==> config.mk <==
export PLATFORM = ihp-sg13g2
export DESIGN_NAME = iomem_seq
export DESIGN_NICKNAME = d
export VERILOG_FILES = /design/src/rtl/iomem_seq.sv
export SDC_FILE = /design/constraint.sdc
export NUM_CORES = 1
export LEC_CHECK = 0
export BUFFER_PORTS_ARGS = -buffer_cell sg13g2_buf_4
export CAP_MARGIN = 25
export CORE_ASPECT_RATIO = 1.5
export CORE_MARGIN = 24
export CORE_UTILIZATION = 59
export DETAILED_ROUTE_END_ITERATION = 10
export GPL_TIMING_DRIVEN = 0
export PLACE_DENSITY = 0.87
export SYNTH_ARGS = -nofsm -noshare
export SYNTH_HDL_FRONTEND = slang
export SYNTH_SLANG_ARGS = --single-unit
export TNS_END_PERCENT = 20
==> constraint.sdc <==
create_clock -name ck -period 2.55 [get_ports ck]
set_input_delay 0.3825 -clock ck [delete_from_list [all_inputs] [get_ports ck]]
set_output_delay 0.3825 -clock ck [all_outputs]
set_load 0.05 [all_outputs]
==> src/rtl/iomem_seq.sv <==
// iomem_seq: table-driven iomem bus master running WRITE / FILL / DELAY / HALT programs.
// Define IOMEM_SEQ_VERIFY_EN to read back and compare every write issued.
module iomem_seq #(
    parameter int DEPTH   = 64,
    parameter int TIMEOUT = 1024,
    localparam int IW     = (DEPTH > 1) ? $clog2(DEPTH) : 1
) (
    input  logic          ck,
    input  logic          rst,
    input  logic          start,
    output logic [IW-1:0] tbl_addr,
    input  logic [79:0]   tbl_data,
    output logic          iomem_valid,
    input  logic          iomem_ready,
    output logic [3:0]    iomem_wstrb,
    output logic [31:0]   iomem_addr,
    output logic [31:0]   iomem_wdata,
    input  logic [31:0]   iomem_rdata,
    output logic          busy,
    output logic          done,
    output logic          error,
    output logic [IW-1:0] err_index
);

    localparam int            TW   = $clog2(TIMEOUT + 1);
    localparam logic [IW-1:0] LAST = IW'(DEPTH - 1);

`ifdef IOMEM_SEQ_VERIFY_EN
    typedef enum logic [2:0] {
        S_IDLE, S_FETCH, S_DECODE, S_BUS, S_DELAY, S_DONE, S_ERROR, S_VERIFY
    } state_t;
`else
    typedef enum logic [2:0] {
        S_IDLE, S_FETCH, S_DECODE, S_BUS, S_DELAY, S_DONE, S_ERROR
    } state_t;

    logic unused_rdata;
    assign unused_rdata = ^iomem_rdata;
`endif

    state_t        state;
    logic [IW-1:0] index;
    logic [11:0]   cnt_r;
    logic [31:0]   addr_r;
    logic [31:0]   data_r;
    logic [TW-1:0] tmo_cnt;
    logic [1:0]    run_sync;
    logic          run_en;
    logic          last_entry;

    assign tbl_addr   = index;
    assign run_en     = run_sync[1];
    assign last_entry = (index == LAST);

    // Reset assertion is immediate; release reaches the sequencer through two flops.
    always_ff @(posedge ck or negedge rst) begin
        if (!rst) begin
            run_sync <= 2'b00;
        end else begin
            run_sync <= {run_sync[0], 1'b1};
        end
    end

    always_ff @(posedge ck or negedge rst) begin
        if (!rst) begin
            state       <= S_IDLE;
            index       <= '0;
            cnt_r       <= '0;
            addr_r      <= '0;
            data_r      <= '0;
            tmo_cnt     <= '0;
            iomem_valid <= 1'b0;
            iomem_wstrb <= '0;
            iomem_addr  <= '0;
            iomem_wdata <= '0;
            busy        <= 1'b0;
            done        <= 1'b0;
            error       <= 1'b0;
            err_index   <= '0;
        end else if (run_en) begin
            case (state)
                S_IDLE, S_DONE, S_ERROR: begin
                    if (start) begin
                        state     <= S_FETCH;
                        index     <= '0;
                        busy      <= 1'b1;
                        done      <= 1'b0;
                        error     <= 1'b0;
                        err_index <= '0;
                    end
                end

                S_FETCH: begin
                    state <= S_DECODE;
                end

                S_DECODE: begin
                    addr_r <= tbl_data[63:32];
                    data_r <= tbl_data[31:0];
                    cnt_r  <= tbl_data[75:64];
                    case (tbl_data[79:76])
                        4'd0: begin
                            state <= S_DONE;
                            busy  <= 1'b0;
                            done  <= 1'b1;
                        end
                        4'd1: begin
                            cnt_r <= 12'd1;
                            state <= S_BUS;
                        end
                        4'd2, 4'd3: begin
                            if (tbl_data[75:64] != 12'd0) begin
                                state <= (tbl_data[79:76] == 4'd2) ? S_BUS : S_DELAY;
                            end else if (last_entry) begin
                                state <= S_DONE;
                                busy  <= 1'b0;
                                done  <= 1'b1;
                            end else begin
                                index <= index + 1'b1;
                                state <= S_FETCH;
                            end
                        end
                        default: begin
                            state     <= S_ERROR;
                            busy      <= 1'b0;
                            error     <= 1'b1;
                            err_index <= index;
                        end
                    endcase
                end

                // A write is raised from a cycle with valid low, so back-to-back FILL beats get a gap.
                S_BUS: begin
                    if (!iomem_valid) begin
                        iomem_valid <= 1'b1;
                        iomem_wstrb <= 4'b1111;
                        iomem_addr  <= addr_r;
                        iomem_wdata <= data_r;
                        tmo_cnt     <= '0;
                    end else if (iomem_ready) begin
                        iomem_valid <= 1'b0;
                        iomem_wstrb <= '0;
                        iomem_addr  <= '0;
                        iomem_wdata <= '0;
`ifdef IOMEM_SEQ_VERIFY_EN
                        state       <= S_VERIFY;
`else
                        if (cnt_r > 12'd1) begin
                            cnt_r  <= cnt_r - 12'd1;
                            addr_r <= addr_r + 32'd4;
                        end else if (last_entry) begin
                            state <= S_DONE;
                            busy  <= 1'b0;
                            done  <= 1'b1;
                        end else begin
                            index <= index + 1'b1;
                            state <= S_FETCH;
                        end
`endif
                    end else if (tmo_cnt == TW'(TIMEOUT - 1)) begin
                        iomem_valid <= 1'b0;
                        iomem_wstrb <= '0;
                        iomem_addr  <= '0;
                        iomem_wdata <= '0;
                        state       <= S_ERROR;
                        busy        <= 1'b0;
                        error       <= 1'b1;
                        err_index   <= index;
                    end else begin
                        tmo_cnt <= tmo_cnt + 1'b1;
                    end
                end

`ifdef IOMEM_SEQ_VERIFY_EN
                S_VERIFY: begin
                    if (!iomem_valid) begin
                        iomem_valid <= 1'b1;
                        iomem_wstrb <= '0;
                        iomem_addr  <= addr_r;
                        iomem_wdata <= '0;
                        tmo_cnt     <= '0;
                    end else if (iomem_ready) begin
                        iomem_valid <= 1'b0;
                        iomem_wstrb <= '0;
                        iomem_addr  <= '0;
                        iomem_wdata <= '0;
                        if (iomem_rdata != data_r) begin
                            state     <= S_ERROR;
                            busy      <= 1'b0;
                            error     <= 1'b1;
                            err_index <= index;
                        end else if (cnt_r > 12'd1) begin
                            cnt_r  <= cnt_r - 12'd1;
                            addr_r <= addr_r + 32'd4;
                            state  <= S_BUS;
                        end else if (last_entry) begin
                            state <= S_DONE;
                            busy  <= 1'b0;
                            done  <= 1'b1;
                        end else begin
                            index <= index + 1'b1;
                            state <= S_FETCH;
                        end
                    end else if (tmo_cnt == TW'(TIMEOUT - 1)) begin
                        iomem_valid <= 1'b0;
                        iomem_wstrb <= '0;
                        iomem_addr  <= '0;
                        iomem_wdata <= '0;
                        state       <= S_ERROR;
                        busy        <= 1'b0;
                        error       <= 1'b1;
                        err_index   <= index;
                    end else begin
                        tmo_cnt <= tmo_cnt + 1'b1;
                    end
                end
`endif

                S_DELAY: begin
                    if (cnt_r > 12'd1) begin
                        cnt_r <= cnt_r - 12'd1;
                    end else if (last_entry) begin
                        state <= S_DONE;
                        busy  <= 1'b0;
                        done  <= 1'b1;
                    end else begin
                        index <= index + 1'b1;
                        state <= S_FETCH;
                    end
                end

                default: begin
                    state <= S_IDLE;
                    busy  <= 1'b0;
                end
            endcase
        end
    end

endmodule

==> ihp-sg13g2_excerpts/config.mk <==
# Excerpt of ihp-sg13g2/config.mk
# A value set with ?= is a default, which the design's own settings replace.
export DONT_USE_CELLS += \
sg13g2_lgcp_1 \
sg13g2_sighold \
sg13g2_slgcp_1 \
sg13g2_dfrbp_2
export IO_PLACER_V ?= Metal2
export IO_PLACER_H ?= Metal3
export CORE_MARGIN ?= 17.5
export PLACE_DENSITY ?= 0.65
export MIN_ROUTING_LAYER    ?= Metal2
export MAX_ROUTING_LAYER    ?= Metal5
==> ihp-sg13g2_excerpts/tech.lef <==
# Excerpt of ihp-sg13g2/lef/sg13g2_tech.lef
LAYER Metal1
  TYPE ROUTING ;
  DIRECTION HORIZONTAL ;
  PITCH 0.42 ;
  WIDTH 0.16 ;
END Metal1
LAYER Metal2
  TYPE ROUTING ;
  DIRECTION VERTICAL ;
  PITCH 0.48 ;
  WIDTH 0.20 ;
END Metal2
LAYER Metal3
  TYPE ROUTING ;
  DIRECTION HORIZONTAL ;
  PITCH 0.42 ;
  WIDTH 0.20 ;
END Metal3
LAYER Metal4
  TYPE ROUTING ;
  DIRECTION VERTICAL ;
  PITCH 0.48 ;
  WIDTH 0.20 ;
END Metal4
LAYER Metal5
  TYPE ROUTING ;
  DIRECTION HORIZONTAL ;
  PITCH 0.42 ;
  WIDTH 0.20 ;
END Metal5
# Excerpt of ihp-sg13g2/lef/sg13g2_stdcell.lef
SITE CoreSite
  CLASS CORE ;
  SIZE 0.48 BY 3.78 ;
END CoreSite
==> ihp-sg13g2_excerpts/setRC.tcl <==
# Excerpt of ihp-sg13g2/setRC.tcl
# kohm/um and pF/um, for estimates until the routed wires are extracted.
set_layer_rc -layer Metal2 -resistance 2.53519E-03 -capacitance 1.69121E-04
set_layer_rc -layer Metal3 -resistance 1.54329E-03 -capacitance 1.82832E-04
set_layer_rc -layer Metal4 -resistance 6.31424E-04 -capacitance 1.66454E-04
set_layer_rc -layer Metal5 -resistance 6.84051E-04 -capacitance 8.57431E-05
set_wire_rc -signal -resistance 2.07259E-03 -capacitance 1.73072E-04
set_wire_rc -clock -resistance 2.48603E-03 -capacitance 1.44812E-04
==> ihp-sg13g2_excerpts/cells.lib <==
/* Parts of the Liberty data used for synthesis and timing (excerpt, values as in the source).
   Cells: for some kinds of gate, the type with the most total area after synthesis of the first
   run. Some cells of the worst setup path after layout of the first run are included. Delay tables
   are given for some arcs of that path, cut to the rows and columns near its slews and loads. Where
   several tables fit an arc's edges, the slowest sets its delay; tables that set no delay on this
   path are left out. Other cells, attributes and tables are omitted. */
/* ihp-sg13g2/lib/sg13g2_stdcell_typ_1p20V_25C.lib */
library (sg13g2_stdcell_typ_1p20V_25C) {
  delay_model : table_lookup;
  capacitive_load_unit (1,pf);
  leakage_power_unit : "1pW";
  time_unit : "1ns";
  voltage_unit : "1V";
  input_threshold_pct_fall : 50;
  input_threshold_pct_rise : 50;
  nom_temperature : 25;
  nom_voltage : 1.2;
  output_threshold_pct_fall : 50;
  output_threshold_pct_rise : 50;
  slew_lower_threshold_pct_fall : 20;
  slew_lower_threshold_pct_rise : 20;
  slew_upper_threshold_pct_fall : 80;
  slew_upper_threshold_pct_rise : 80;
  operating_conditions (sg13g2_stdcell_typ_1p20V_25C) {
    process : 1;
    temperature : 25;
    voltage : 1.2;
  }
  lu_table_template (TIMING_DELAY_7x7ds1) {
    variable_1 : input_net_transition;
    variable_2 : total_output_net_capacitance;
  }
  cell (sg13g2_a22oi_1) {
    area : 10.8486;
    cell_leakage_power : 138.865;
    pin (Y) {
      direction : "output";
      function : "!((A1*A2)+(B1*B2))";
      max_capacitance : 0.3;
      timing () {
        related_pin : "A2";
        timing_sense : negative_unate;
        timing_type : combinational;
        when : "(A1 * B1)";
        cell_fall (TIMING_DELAY_7x7ds1) {
          index_1 ("0.174, 0.3294");
          index_2 ("0.001, 0.0234");
          values ( \
            "0.0991092, 0.213344", \
            "0.128457, 0.267354" \
          );
        }
      }
    }
    pin (A1) {
      direction : "input";
      capacitance : 0.00310361;
      rise_capacitance : 0.00308057;
      fall_capacitance : 0.00312665;
    }
    pin (A2) {
      direction : "input";
      capacitance : 0.00309569;
      rise_capacitance : 0.00314706;
      fall_capacitance : 0.00304433;
    }
    pin (B1) {
      direction : "input";
      capacitance : 0.00303787;
      rise_capacitance : 0.00317505;
      fall_capacitance : 0.0029007;
    }
    pin (B2) {
      direction : "input";
      capacitance : 0.00301539;
      rise_capacitance : 0.00307879;
      fall_capacitance : 0.002952;
    }
  }
  cell (sg13g2_buf_4) {
    area : 14.5152;
    pin (X) {
      direction : "output";
      function : "A";
      max_capacitance : 1.2;
      timing () {
        related_pin : "A";
        timing_sense : positive_unate;
        timing_type : combinational;
        cell_fall (TIMING_DELAY_7x7ds1) {
          index_1 ("0.0186, 0.0966, 0.174");
          index_2 ("0.001, 0.0936");
          values ( \
            "0.0624446, 0.126646", \
            "0.0998451, 0.165055", \
            "0.124525, 0.191821" \
          );
        }
      }
    }
    pin (A) {
      direction : "input";
      capacitance : 0.00370215;
      rise_capacitance : 0.0038592;
      fall_capacitance : 0.00354511;
    }
  }
  cell (sg13g2_dfrbpq_1) {
    area : 48.9888;
    cell_leakage_power : 510.516;
    pin (Q) {
      direction : "output";
      function : "IQ";
      max_capacitance : 0.3;
      timing () {
        related_pin : "CLK";
        timing_sense : non_unate;
        timing_type : rising_edge;
        cell_fall (TIMING_DELAY_7x7ds1) {
          index_1 ("0.0186, 0.0966");
          index_2 ("0.001, 0.0234");
          values ( \
            "0.154285, 0.209118", \
            "0.191894, 0.246853" \
          );
        }
      }
    }
    pin (CLK) {
      direction : "input";
      capacitance : 0.00276968;
      rise_capacitance : 0.00296935;
      fall_capacitance : 0.00253673;
    }
    pin (D) {
      direction : "input";
      capacitance : 0.00141962;
      rise_capacitance : 0.00140953;
      fall_capacitance : 0.00142972;
    }
    pin (RESET_B) {
      direction : "input";
      capacitance : 0.00508666;
      rise_capacitance : 0.00509659;
      fall_capacitance : 0.00507838;
    }
    ff (IQ,IQN) {
      clear : "RESET_B'";
      clocked_on : "CLK";
      next_state : "D";
    }
  }
  cell (sg13g2_inv_1) {
    area : 5.4432;
    cell_leakage_power : 63.0032;
    pin (Y) {
      direction : "output";
      function : "!(A)";
      max_capacitance : 0.3;
    }
    pin (A) {
      direction : "input";
      capacitance : 0.00286745;
      rise_capacitance : 0.0029192;
      fall_capacitance : 0.00281571;
    }
  }
  cell (sg13g2_mux2_1) {
    area : 18.144;
    cell_leakage_power : 246.339;
    pin (X) {
      direction : "output";
      function : "(!S*A0)+(S*A1)";
      max_capacitance : 0.3;
    }
    pin (A0) {
      direction : "input";
      capacitance : 0.00278055;
      rise_capacitance : 0.00282301;
      fall_capacitance : 0.00273808;
    }
    pin (A1) {
      direction : "input";
      capacitance : 0.00288461;
      rise_capacitance : 0.0029269;
      fall_capacitance : 0.00284232;
    }
    pin (S) {
      direction : "input";
      capacitance : 0.00505031;
      rise_capacitance : 0.00509659;
      fall_capacitance : 0.00500403;
    }
  }
  cell (sg13g2_nor2_1) {
    area : 7.2576;
    pin (Y) {
      direction : "output";
      function : "!(A+B)";
      max_capacitance : 0.3;
      timing () {
        related_pin : "B";
        timing_sense : negative_unate;
        timing_type : combinational;
        cell_rise (TIMING_DELAY_7x7ds1) {
          index_1 ("0.174, 0.3294");
          index_2 ("0.001, 0.0234, 0.039");
          values ( \
            "0.0706742, 0.236449, 0.327929", \
            "0.0875366, 0.294866, 0.395804" \
          );
        }
      }
    }
    pin (A) {
      direction : "input";
      capacitance : 0.00304068;
      rise_capacitance : 0.00301218;
      fall_capacitance : 0.00306918;
    }
    pin (B) {
      direction : "input";
      capacitance : 0.00291906;
      rise_capacitance : 0.00299277;
      fall_capacitance : 0.00284534;
    }
  }
  cell (sg13g2_o21ai_1) {
    area : 9.072;
    cell_leakage_power : 126.64;
    pin (Y) {
      direction : "output";
      function : "!((A1+A2)*B1)";
      max_capacitance : 0.3;
    }
    pin (A1) {
      direction : "input";
      capacitance : 0.00337155;
      rise_capacitance : 0.00346418;
      fall_capacitance : 0.00327892;
    }
    pin (A2) {
      direction : "input";
      capacitance : 0.0033406;
      rise_capacitance : 0.00352754;
      fall_capacitance : 0.00315366;
    }
    pin (B1) {
      direction : "input";
      capacitance : 0.00320963;
      rise_capacitance : 0.00329962;
      fall_capacitance : 0.00311964;
    }
  }
}
* After elaboration in Yosys (flattened, before gate mapping) *
Index checks and enable logic that the tools add are counted.

word-level totals
  output and inout bits = 84
  register bits = 176
  input bits = 116
  word-level logic and storage cells = 136

operators by class
  reduce and logical (&&, ||, !) cells = 21
  equal/unequal tests = 27
  bitwise operators = 1
  add/sub/neg operators = 4
  muxes and demuxes = 67
  magnitude comparators = 1

operator list
  kind                                                            number
  two-way mux 32 bit                                              7
  two-way mux 6 bit                                               11
  case mux 32 bit (2 select lines)                                1
  two-way mux 12 bit                                              4
  case mux 12 bit (3 select lines)                                1
  two-way mux 11 bit                                              3
  adder 32 x 3 -> 32 bit, second input constant                   1
  AND reduction 7 bit                                             4
  two-way mux 3 bit                                               8
  inequality test 2 bit, second input constant                    12
  case mux 6 bit (4 select lines)                                 1
  two-way mux 1 bit                                               20
  case mux 6 bit (3 select lines)                                 1
  case mux 3 bit (5 select lines)                                 1
  greater-than comparator 12 x 1 -> 1 bit, second input constant  1
  two-way mux 4 bit                                               3
  AND reduction 4 bit                                             3
  nonzero test 12 bit                                             1
  subtractor 12 x 1 -> 12 bit, second input constant              1
  adder 11 x 1 -> 11 bit, second input constant                   1
  equality test 11 x 10 -> 1 bit, second input constant           1
  equality test 3 bit, second input constant                      3
  case mux 3 bit (3 select lines)                                 1
  equality test 4 x 2 -> 1 bit, second input constant             2
  24 further kinds                                                29

* Logic depth before layout (Yosys ltp) *
Gate-level depths: netlist of the first run.

  depth after elaboration = 6
  gate-level depth with buffers = 11

* Worst setup path after synthesis of the first run *
No wires, ideal clock.

  path type = reg-to-reg
  start = reg iomem_valid
  end = reg index[4], in the netlist tbl_addr[4]
  cell stages (with the launch flop) = 10
  buffers on the path = 3
  clock period less this slack = 1.537 ns
  arrival = 1.415 ns
  slack = 1.013 ns
  cells stage by stage = dfrbpq_1 -> buf_2 -> inv_2 -> a221oi_1 -> o21ai_1 -> buf_2 -> or3_1 -> buf_4 -> nor4_2 -> mux2_1

on the way
  longest elaborated chain between the ends = 2

ends and longest elaborated chain
  item                             line  RTL
  start, declared                  13    output logic iomem_valid,
  start signal, assigned           72    iomem_valid <= 1'b0;
  start signal, assigned           135   iomem_valid <= 1'b1;
  start signal, assigned           141   iomem_valid <= 1'b0;
  inequality test 2 bit (no line)  n/a
  AND reduction 7 bit (no line)    n/a
  end signal, assigned             119   index <= index + 1'b1;
  end signal, assigned             156   index <= index + 1'b1;
  end signal, assigned             227   index <= index + 1'b1;
  end, declared                    42    logic [IW-1:0] index;

Every way passes these cells.
A chain may end at the register's enable or synchronous reset.

* Final worst setup path of the first run *
  start = reg state[2]
  end = reg iomem_wdata[27]

on the way
  longest elaborated chain between the ends = 2

ends and longest elaborated chain
  item                           line  RTL
  start, declared                41    state_t state;
  start signal, assigned         113   state <= (tbl_data[79:76] == 4'd2) ? S_BUS : S_DELAY;
  equality test 3 x 2 -> 1 bit   81    case (state)
  AND reduction 3 bit (no line)  n/a
  end signal, assigned           138   iomem_wdata <= data_r;
  end, declared                  17    output logic [31:0] iomem_wdata,

Every way passes these cells.

* Cells and area after synthesis of the first run, for the excerpt's cell types *
cells by type
  cell type                      number  area of all instances (um^2)
  dfrbpq_1                       173     8,475.1
  mux2_1                         51      925.3
  a22oi_1                        83      900.4
  inv_1                          97      528.0
  o21ai_1                        57      517.1
  nor2_1                         54      391.9
  buf_4                          9       130.6
  types not in the excerpt (27)  351     3,708.6
  total                          875     15,577.1

* Worst setup path after layout of the first run, arc by arc *
Loads are pin plus wire capacitance. Wire resistance can move a delay away from a plain table lookup.

launch
  path type = reg-to-reg
  clock arrival at the launching flip-flop = 0.3720 ns

arc by arc
  cell type  arc       edges         wire delay to the input (ns)  input slew (ns)  load (pF)  arc delay (ns)
  dfrbpq_1   CLK to Q  rise to fall  0.0000                        0.0281           0.0137     0.1899
  buf_8      A to X    fall to fall  0.0001                        0.0502           0.0155     0.0832
  buf_1      A to X    fall to fall  0.0002                        0.0223           0.0398     0.1459
  nand2b_1   A_N to Y  fall to fall  0.0003                        0.1278           0.0294     0.2241
  nor2_1     B to Y    fall to rise  0.0002                        0.1765           0.0032     0.0870
  buf_2      A to X    rise to rise  0.0000                        0.0726           0.0472     0.1531
  nand2_1    B to Y    rise to fall  0.0006                        0.1030           0.0045     0.0776
  buf_4      A to X    fall to fall  0.0000                        0.0551           0.0171     0.0911
  buf_1      A to X    fall to fall  0.0001                        0.0284           0.0436     0.1571
  nor2_2     B to Y    fall to rise  0.0007                        0.1396           0.0197     0.1337
  buf_4      A to X    rise to rise  0.0004                        0.1153           0.0239     0.1388
  buf_2      A to X    rise to rise  0.0002                        0.0431           0.0743     0.1764
  buf_8      A to X    rise to rise  0.0008                        0.1573           0.0209     0.1210
  buf_1      A to X    rise to rise  0.0002                        0.0302           0.0596     0.2208
  a22oi_1    A2 to Y   rise to fall  0.0011                        0.2469           0.0087     0.1561
  inv_1      A to Y    fall to rise  0.0001                        0.0989           0.0055     0.0577

end of the path
  arrival = 2.5907 ns
  required time = 2.8021 ns
  slack = 0.2114 ns

==> results of run 1 <==
[logic make-up after synthesis]
group,count (synthesis),synth area share
flip-flops,173,0.544
AO/OA/AOI/OAI,215,0.143
XOR/XNOR,1,0.000932
buffers and inverters,171,0.0929
multiplexers,51,0.0594
AND/OR/NAND/NOR,263,0.159
other,1,0.000466
[worst min path at each step]
stage	end	slack [ns]	cells after the start
final	addr_r[25]$_DFFE_PN0P_	0.18	3
after global routing	addr_r[14]$_DFFE_PN0P_	0.15	3
after CTS	addr_r[25]$_DFFE_PN0P_	0.16	3
after detailed placement	run_sync[1]$_DFF_PN0_	0.18	0
after global placement	run_sync[1]$_DFF_PN0_	0.19	0
after floorplan	run_sync[1]$_DFF_PN0_	0.18	0
[worst min-delay path: cells and delay by family]
family | cells | cell delay, ns
AOI/OAI and AO/OA | 1 | 0.05
buffers and inverters | 2 | 0.09
[per-layer routing]
metal | global-route usage | up-vias
Metal4 | 0.00918 | 4
Metal1 | - | 3816
Metal5 | 0 | -
Metal3 | 0.167 | 399
Metal2 | 0.308 | 3860
[Yosys cell counts (7+ instances only)]
| cell type | number |
|---|---|
| dfrbpq_1 | 173 |
| inv_1 | 97 |
| a22oi_1 | 83 |
| o21ai_1 | 57 |
| nor2_1 | 54 |
| mux2_1 | 51 |
| a21oi_1 | 47 |
| nand3_1 | 42 |
| nand2_1 | 37 |
| buf_1 | 25 |
| buf_2 | 22 |
| and2_1 | 20 |
| nor3_1 | 20 |
| buf_8 | 17 |
| nand4_1 | 17 |
| a21o_1 | 14 |
| a221oi_1 | 14 |
| or2_1 | 10 |
| buf_4 | 9 |
| nand2b_1 | 9 |
| nor4_1 | 9 |
| and4_1 | 8 |
| or3_1 | 8 |
| nor2b_1 | 7 |
[power groups by stage]
stage / Combinational (mW) / Sequential [mW] / Clock, mW
after global placement: 3.90 / 5.75 / 0
after global routing: 4.56 / 5.89 / 2.93
final: 4.25 / 5.81 / 2.81
after floorplan: 2.02 / 6.37 / 0
after CTS: 4.23 / 5.80 / 2.80
after detailed placement: 4.15 / 5.80 / 0
[cell type report]
class	count	area [µm²]
tie cells	1	7.26
multi-input cells	530	5650
fillers	1002	5940
clock inverters	13	70.8
clock buffers	49	1500
plain buffers	73	913
inverters	98	535
flip-flops and latches	173	8480
repair buffers	241	2950
[state kept, by name (all words and copies together), names as in the netlist]
name         cells
iomem_wstrb      1
cnt_r           12
run_sync         2
data_r          32
tbl_addr         6
state            3
err_index        6
iomem_valid      1
iomem_addr      32
addr_r          32
error            1
busy             1
iomem_wdata     32
tmo_cnt         11
done             1
[metrics by stage]
step / power (mW) / utilization / std cells
4_1_cts: 12.8 / 0.772 / 1178
5_1_grt: 13.4 / 0.772 / 1178
6_report: 12.9 / 0.772 / 1178
2_1_floorplan: 8.39 / - / 875
3_5_place_dp: 9.94 / 0.711 / 1116
3_3_place_gp: 9.65 / 0.690 / 1040
==> impl_metrics.toml, run 1 <==
[global_routing]
antenna_found_initial = 0
grt.total_usage = 0.117
overflow = 0
grt_pass1_vias = 7928
grt_pass1_wl_mm = 59.3
grt_start_max_net_pins = 17

[clock_tree]
clock_path_buffers = 3
cts.repair.resized = 0
clk_pin_slew_worst_paths_ns = 0.03
clockRootBuffer = "buf_8"
insertion_delay_ns = 0.37
ctsHoldBuffers = 0
htreeDepth = 5
cts_tree = "built"
cts_sinks = 173
numCtsBuffers = 49
post_cts.repair.setup_buffers = 0

[sta]
slew_violations = 0
relSlewSlack = 0.845
tns_ns = 0
tightestPinTransition_ns = 0.389
rsz0062_at_grt = "false"
finalHoldViolations = 0
whs_ns = 0.184
setup_viol = 0
skew_ns = 0.0113
fin_crit_sh = 0.917
worst_slack_ns = 0.211
fmax_mhz = 428
fanout_violations = 1
min_period_ns = 2.34

[worst_setup_path]
cp_max_fo = 8
crit_end = "iomem_wdata[27]$_DFFE_PN0P_"
reg2reg_from = "state[2]$_DFFE_PN0P_"
r2r_end = "iomem_wdata[27]$_DFFE_PN0P_"
critPathLaunch = "state[2]$_DFFE_PN0P_"
crit_path_frequent_cell = "buf_1"
cpLargestDelayFamily = "buffers and inverters"
path_depth = 15
arrival_ns = 2.59
critPathRequiredTime_ns = 2.80
path_buf_inv = 10
path_class = "flop to flop"
startpoint_type = "flop"
r2r.worst_path.cells = 15
max_stage_delay_ns = 0.22
cpMaxStageDelayCell = "nand2b_1"
crit_chain = "buf_8 -> buf_1 -> nand2b_1 -> nor2_1 -> buf_2 -> nand2_1 -> buf_4 -> buf_1 -> nor2_2 -> buf_4 -> buf_2 -> buf_8 -> buf_1 -> a22oi_1 -> inv_1"
end_kind = "flop"
rrSetupSlack_ns = 0.21

[floorplanning]
coreArea_mm2 = 0.0260
initial_core_util = 0.598
die_w_um = 181
dieArea_mm2 = 0.0446
tapCellCount = 0
num_rows = 52
die_h_um = 247
num_io_pins = 200

[detailed_routing]
detail-route-antenna-nets = 0
route.detailed.drc = 0
wl_metal2_mm = 19.9
wirelength_mm = 39.2
metal3_length_mm = 16.5
dr.pass1.iters = 4
drt-initial-drc-count = 786
metal4_length_mm = 2.75
viasPerCell = 6.86
routedWlPerCell_um = 33.3
top_layer_used = "Metal5"
vias = 8079

[logic_synthesis]
synthCells = 875
synthTopCellsByArea = "dfrbpq_1 (54%), mux2_1 (5.9%), a22oi_1 (5.8%)"
syn_area_per_cell_um2 = 17.8
netlist_area_mm2 = 0.0156
yosys.area.top_type = "dfrbpq_1"
ys_types = 34
synth_top_area_frac = 0.544
ys_ff_latch = 173
yosysWarnings = 1
synth_nets = 991
synth_flop_cell = "dfrbpq_1"
ys_seq_area_frac = 0.544

[placement]
post-place-ws_ns = 0.177
gp_congestion = 0.576
dpl_cell_area_mm2 = 0.0185
hpwl_mm = 29.0
io_buffers = 165

[outcome]
violations = "max-fanout violations"
status = "finished with violations"

[pwr]
power_leakage_nw = 559
vdd_drop_max_v = 0.0116
p_clk_frac = 0.218
p_comb_frac = 0.330
power_density_mw_per_mm2 = 640
power.internal_mw = 8.84
switching_power_mw = 4.03
power_frac_seq = 0.452
sw_frac_of_total = 0.313

[worst_hold_path]
hp-class = "input pin to flop"
min_from = "tbl_data[57]"

[finish]
fin_nets = 1283
layout_common_cells = "buf_4 (174), dfrbpq_1 (173), inv_1 (110)"
syn2layout_area_growth_pct = 29.0
antenna_cells = 0
drive_above_1_share = 0.233
fin_area_mm2 = 0.0201
final_common_cell = "buf_4"

[run]
maxCapViolations = 0
(Power assumes the default switching activity.)
==> run 2: changes to the inputs <==
--- a/config.mk
+++ b/config.mk
@@ -7,12 +7,12 @@
 export LEC_CHECK = 0
 export BUFFER_PORTS_ARGS = -buffer_cell sg13g2_buf_4
 export CAP_MARGIN = 25
-export CORE_ASPECT_RATIO = 1.5
+export CORE_ASPECT_RATIO = 0.5
 export CORE_MARGIN = 24
-export CORE_UTILIZATION = 59
+export CORE_UTILIZATION = 50
 export DETAILED_ROUTE_END_ITERATION = 10
 export GPL_TIMING_DRIVEN = 0
-export PLACE_DENSITY = 0.87
+export PLACE_DENSITY = 0.78
 export SYNTH_ARGS = -nofsm -noshare
 export SYNTH_HDL_FRONTEND = slang
 export SYNTH_SLANG_ARGS = --single-unit
==> constraint.sdc (replaced) <==
create_clock -name ck -period 2.05 [get_ports ck]
set_input_delay 0.3075 -clock ck [delete_from_list [all_inputs] [get_ports ck]]
set_output_delay 0.3075 -clock ck [all_outputs]
set_load 0.05 [all_outputs]
==> impl_metrics.toml, run 2 (synthesized netlist as in run 1, its figures left out) <==
[outcome]
status = "finished with violations"
violations = "max-fanout violations"

[detailed_routing]
detail-route-antenna-nets = 0
route.detailed.drc = 0
drt-initial-drc-count = 589
wirelength_mm = 38.0
viasPerCell = 6.58
routedWlPerCell_um = 32.0
dr.pass1.iters = 5
vias = 7812

[clock_tree]
clk_pin_slew_worst_paths_ns = 0.03
cts_sinks = 173
cts_tree = "built"
htreeDepth = 5
insertion_delay_ns = 0.37
numCtsBuffers = 49
clockRootBuffer = "buf_8"
clock_path_buffers = 3
ctsHoldBuffers = 0

[pwr]
power_density_mw_per_mm2 = 789
power_frac_seq = 0.452
switching_power_mw = 4.91
power.internal_mw = 11.0
power_leakage_nw = 803
sw_frac_of_total = 0.308
p_clk_frac = 0.218
p_comb_frac = 0.330
vdd_drop_max_v = 0.00882
power_mw = 16.0

[worst_setup_path]
r2r_end = "err_index[0]$_DFFE_PN0P_"
end_kind = "flop"
startpoint_type = "flop"
critPathLaunch = "state[2]$_DFFE_PN0P_"
rrSetupSlack_ns = 0.15
reg2reg_from = "state[2]$_DFFE_PN0P_"
r2r.worst_path.cells = 12
critPathRequiredTime_ns = 2.30
cp_max_fo = 8
arrival_ns = 2.15
path_class = "flop to flop"

[sta]
worst_slack_ns = 0.149
slew_violations = 0
tightestPinTransition_ns = 0.396
finalHoldViolations = 0
skew_ns = 0.0135
fmax_mhz = 526
setup_viol = 0
min_period_ns = 1.90
fanout_violations = 1
relSlewSlack = 0.842
fin_crit_sh = 0.928
rsz0062_at_grt = "false"

[global_routing]
grt_pass1_vias = 7919
grt_pass1_wl_mm = 58.2
grt.total_usage = 0.0958
grt_start_max_net_pins = 17
antenna_found_initial = 0
overflow = 0

[floorplanning]
tapCellCount = 0
die_h_um = 173
initial_core_util = 0.516
coreArea_mm2 = 0.0302
dieArea_mm2 = 0.0514
num_rows = 32
die_w_um = 298
num_io_pins = 200

[finish]
layout_common_cells = "buf_4 (176), dfrbpq_1 (173), inv_1 (110)"
drive_above_1_share = 0.243
instances_no_fill = 1187
syn2layout_area_growth_pct = 29.7
fin_nets = 1292
regArea_mm2 = 0.00848
multi_input_area_mm2 = 0.00565
fin_area_mm2 = 0.0202
fin_util = 0.669
antenna_cells = 0
n_fill_cell = 1370
final_common_cell = "buf_4"

[placement]
io_buffers = 165
dpl_cell_area_mm2 = 0.0186
gp_congestion = 0.503
hpwl_mm = 29.6
post-place-ws_ns = -0.285
place_inst = 1120

[worst_hold_path]
hold_end = "addr_r[25]$_DFFE_PN0P_"
min_from = "tbl_data[57]"
whs_path_depth = 3
hp-class = "input pin to flop"

[run]
maxCapViolations = 0
run 2: changes by cell type in the layout (fill, tap and decap cells not counted), sizes merged:
cell,previous run,this run
buf,363,372
run 2: worst max path at each step:
stage | slack, ns | endpoint | depth (start not counted)
floorplan | 0.51 | tbl_addr[4]$_DFFE_PN0P_ | 9
global placement | 0.35 | tbl_addr[2]$_DFFE_PN0P_ | 1
detailed placement | -0.29 | iomem_wdata[30]$_DFFE_PN0P_ | 15
CTS | 0.01 | addr_r[21]$_DFFE_PN0P_ | 13
global route | 0.01 | addr_r[13]$_DFFE_PN0P_ | 14
finish | 0.15 | err_index[0]$_DFFE_PN0P_ | 12
run 2: metrics by stage:
step                      setup TNS [ns]  hold WS, ns
final                                  0        0.106
after global placement                 0        0.184
after CTS                              0       0.0906
after floorplan                        0        0.184
after global routing                   0       0.0640
after detailed placement           -5.22        0.185
run 2: metal layers:
metal   wire length, µm  vias up  GRT usage
Metal5               28        -          0
Metal1                -     3818          -
Metal4             2200        4    0.00578
Metal2            21300     3621      0.258
Metal3            14500      369      0.133
run 2: worst max-delay path: stages (launching register included):
cell and delay, ns:
dfrbpq_1 0.20, buf_8 0.08, buf_2 0.12, nor2b_1 0.05, buf_2 0.08, buf_2 0.12
nand2_1 0.10, buf_1 0.14, buf_1 0.24, nor2_1 0.10, nor3_1 0.13, buf_1 0.22
mux2_1 0.21
run 2: timing repair:
item                                    4_1_cts  5_1_grt
gates cloned                                  0        0
resized for setup                             6       10
pin swaps                                     1        2
setup buffers                                 2        3
endpoints found under the setup margin       44       73
run 2: layout make-up:
| cell class | instances | area share |
|---|---|---|
| multi-input cells | 530 | 0.280 |
| repair buffers | 250 | 0.151 |
| clock inverters | 13 | 0.00350 |
| inverters | 98 | 0.0265 |
| flip-flops and latches | 173 | 0.419 |
| plain buffers | 73 | 0.0452 |
| clock buffers | 49 | 0.0744 |
| tie cells | 1 | 0.000359 |
run 2: power by group through the flow:
stage | registers [mW] | clock network, mW | logic (mW)
2_1_floorplan | 7.92 | 0 | 2.51
3_3_place_gp | 7.17 | 0 | 4.82
3_5_place_dp | 7.22 | 0 | 5.16
4_1_cts | 7.20 | 3.50 | 5.22
5_1_grt | 7.31 | 3.66 | 5.69
6_report | 7.20 | 3.48 | 5.27
==> run 3: changes to the inputs <==
--- a/config.mk
+++ b/config.mk
@@ -12,7 +12,7 @@
 export CORE_UTILIZATION = 50
 export DETAILED_ROUTE_END_ITERATION = 10
 export GPL_TIMING_DRIVEN = 0
-export PLACE_DENSITY = 0.78
+export PLACE_DENSITY = 0.88
 export SYNTH_ARGS = -nofsm -noshare
 export SYNTH_HDL_FRONTEND = slang
 export SYNTH_SLANG_ARGS = --single-unit
==> constraint.sdc (replaced) <==
create_clock -name ck -period 2.05 [get_ports ck]
set_input_delay 0.3075 -clock ck [delete_from_list [all_inputs] [get_ports ck]]
set_output_delay 0.3075 -clock ck [all_outputs]
set_load 0.1 [all_outputs]
==> impl_metrics.toml, run 3 (synthesized netlist as in run 1, its figures left out) <==
[finish]
fin_util = 0.670
final_common_cell = "buf_4"
antenna_cells = 0
n_fill_cell = 1282
drive_above_1_share = 0.244
fin_nets = 1294
layout_common_cells = "buf_4 (177), dfrbpq_1 (173), inv_1 (110)"
syn2layout_area_growth_pct = 29.9

[clock_tree]
clk_pin_slew_worst_paths_ns = 0.03
ctsHoldBuffers = 0
numCtsBuffers = 49
cts_sinks = 173
clock_path_buffers = 3
htreeDepth = 5
insertion_delay_ns = 0.37
cts_tree = "built"
clockRootBuffer = "buf_8"

[detailed_routing]
routedWlPerCell_um = 34.5
route.detailed.drc = 0
detail-route-antenna-nets = 0
dr.pass1.iters = 5
viasPerCell = 6.99
wirelength_mm = 41.0
drt-initial-drc-count = 776
vias = 8317

[outcome]
violations = "max-fanout violations"
status = "finished with violations"

[run]
maxCapViolations = 0

[worst_setup_path]
crit_chain = "buf_8 -> buf_2 -> nand2b_2 -> nor2_1 -> buf_4 -> nand2_1 -> buf_4 -> buf_1 -> nor2_2 -> buf_4 -> buf_4 -> buf_8 -> buf_2 -> a22oi_1 -> inv_1"
r2r_end = "iomem_wdata[8]$_DFFE_PN0P_"
r2r.worst_path.cells = 15
cp_max_fo = 8
reg2reg_from = "state[2]$_DFFE_PN0P_"
arrival_ns = 2.25
rrSetupSlack_ns = 0.06
max_stage_delay_ns = 0.21
critPathRequiredTime_ns = 2.30
cpMaxStageDelayCell = "dfrbpq_1"
crit_end = "iomem_wdata[8]$_DFFE_PN0P_"
crit_path_frequent_cell = "buf_4"
startpoint_type = "flop"
path_class = "flop to flop"
critPathLaunch = "state[2]$_DFFE_PN0P_"
end_kind = "flop"

[pwr]
power_density_mw_per_mm2 = 852
vdd_drop_max_v = 0.00944
p_clk_frac = 0.202
switching_power_mw = 6.17
sw_frac_of_total = 0.358
p_comb_frac = 0.378
power_leakage_nw = 821
power_mw = 17.2
power.internal_mw = 11.1
power_frac_seq = 0.420

[sta]
min_period_ns = 1.99
whs_ns = 0.105
setup_viol = 0
relSlewSlack = 0.829
tns_ns = 0
fanout_violations = 1
skew_ns = 0.00813
fmax_mhz = 502
finalHoldViolations = 0
slew_violations = 0
tightestPinTransition_ns = 0.428
fin_crit_sh = 0.973

[floorplanning]
die_w_um = 298
initial_core_util = 0.516
num_io_pins = 200
dieArea_mm2 = 0.0514
die_h_um = 173
num_rows = 32
coreArea_mm2 = 0.0302
tapCellCount = 0

[placement]
gp_congestion = 0.498
io_buffers = 165
hpwl_mm = 30.2

[global_routing]
antenna_found_initial = 0
grt_pass1_vias = 8156
grt.total_usage = 0.103
grt_start_max_net_pins = 17
overflow = 0
grt_pass1_wl_mm = 62.2

[worst_hold_path]
whs_path_depth = 3
hp-class = "input pin to flop"
==> run 3: worst min-delay path by stage <==
stage,startpoint,endpoint,slack (ns)
floorplan,run_sync[0]$_DFF_PN0_,run_sync[1]$_DFF_PN0_,0.18
global placement,run_sync[0]$_DFF_PN0_,run_sync[1]$_DFF_PN0_,0.18
detailed placement,run_sync[0]$_DFF_PN0_,run_sync[1]$_DFF_PN0_,0.18
CTS,tbl_data[75],cnt_r[11]$_DFFE_PN0P_,0.09
global route,tbl_data[75],cnt_r[11]$_DFFE_PN0P_,0.09
finish,tbl_data[57],addr_r[25]$_DFFE_PN0P_,0.11
==> run 3: layout make-up <==
| cell class | count | area [µm²] | area share |
|---|---|---|---|
| clock inverters | 13 | 70.8 | 0.00350 |
| tie cells | 1 | 7.26 | 0.000359 |
| multi-input cells | 530 | 5660 | 0.280 |
| clock buffers | 49 | 1500 | 0.0743 |
| flip-flops and latches | 173 | 8480 | 0.419 |
| inverters | 98 | 535 | 0.0265 |
| plain buffers | 73 | 918 | 0.0454 |
| repair buffers | 252 | 3060 | 0.151 |
==> run 3: per-stage QoR <==
| stage | std cells | worst slack, ns | cell area [µm²] |
|---|---|---|---|
| finish | 1189 | 0.0561 | 20200 |
| global route | 1189 | -0.0464 | 20200 |
| CTS | 1182 | 0.0132 | 20200 |
| detailed placement | 1117 | -0.284 | 18500 |
| global placement | 1040 | 0.383 | 18000 |
| floorplan | 875 | 0.329 | 15600 |
==> run 3: what timing repair did <==
item	4_1_cts	5_1_grt
pin swaps	1	3
setup buffers	3	7
endpoints found under the setup margin	56	76
gates resized for setup	9	10
==> run 3: power by group through the flow <==
stage | clock (mW) | sequential, mW | combinational, mW
CTS | 3.48 | 7.22 | 6.42
floorplan | 0 | 8.91 | 2.57
global placement | 0 | 7.16 | 5.88
detailed placement | 0 | 7.22 | 6.27
finish | 3.48 | 7.24 | 6.52
global route | 3.65 | 7.35 | 6.90
==> run 3: critical path, delay by kind of cell, from the launching register on <==
kind / cells / cell delay (ns)
buffers and inverters: 10 / 1.13
AND/OR/NAND/NOR: 4 / 0.43
flip-flops: 1 / 0.21
AO/OA/AOI/OAI: 1 / 0.10
==> run 3: per-layer routing <==
layer | up-vias | track usage | wire length [µm]
Metal5 | - | 0 | 76
Metal4 | 10 | 0.0111 | 3660
Metal3 | 553 | 0.130 | 14400
Metal2 | 3921 | 0.290 | 22900
Metal1 | 3833 | - | -
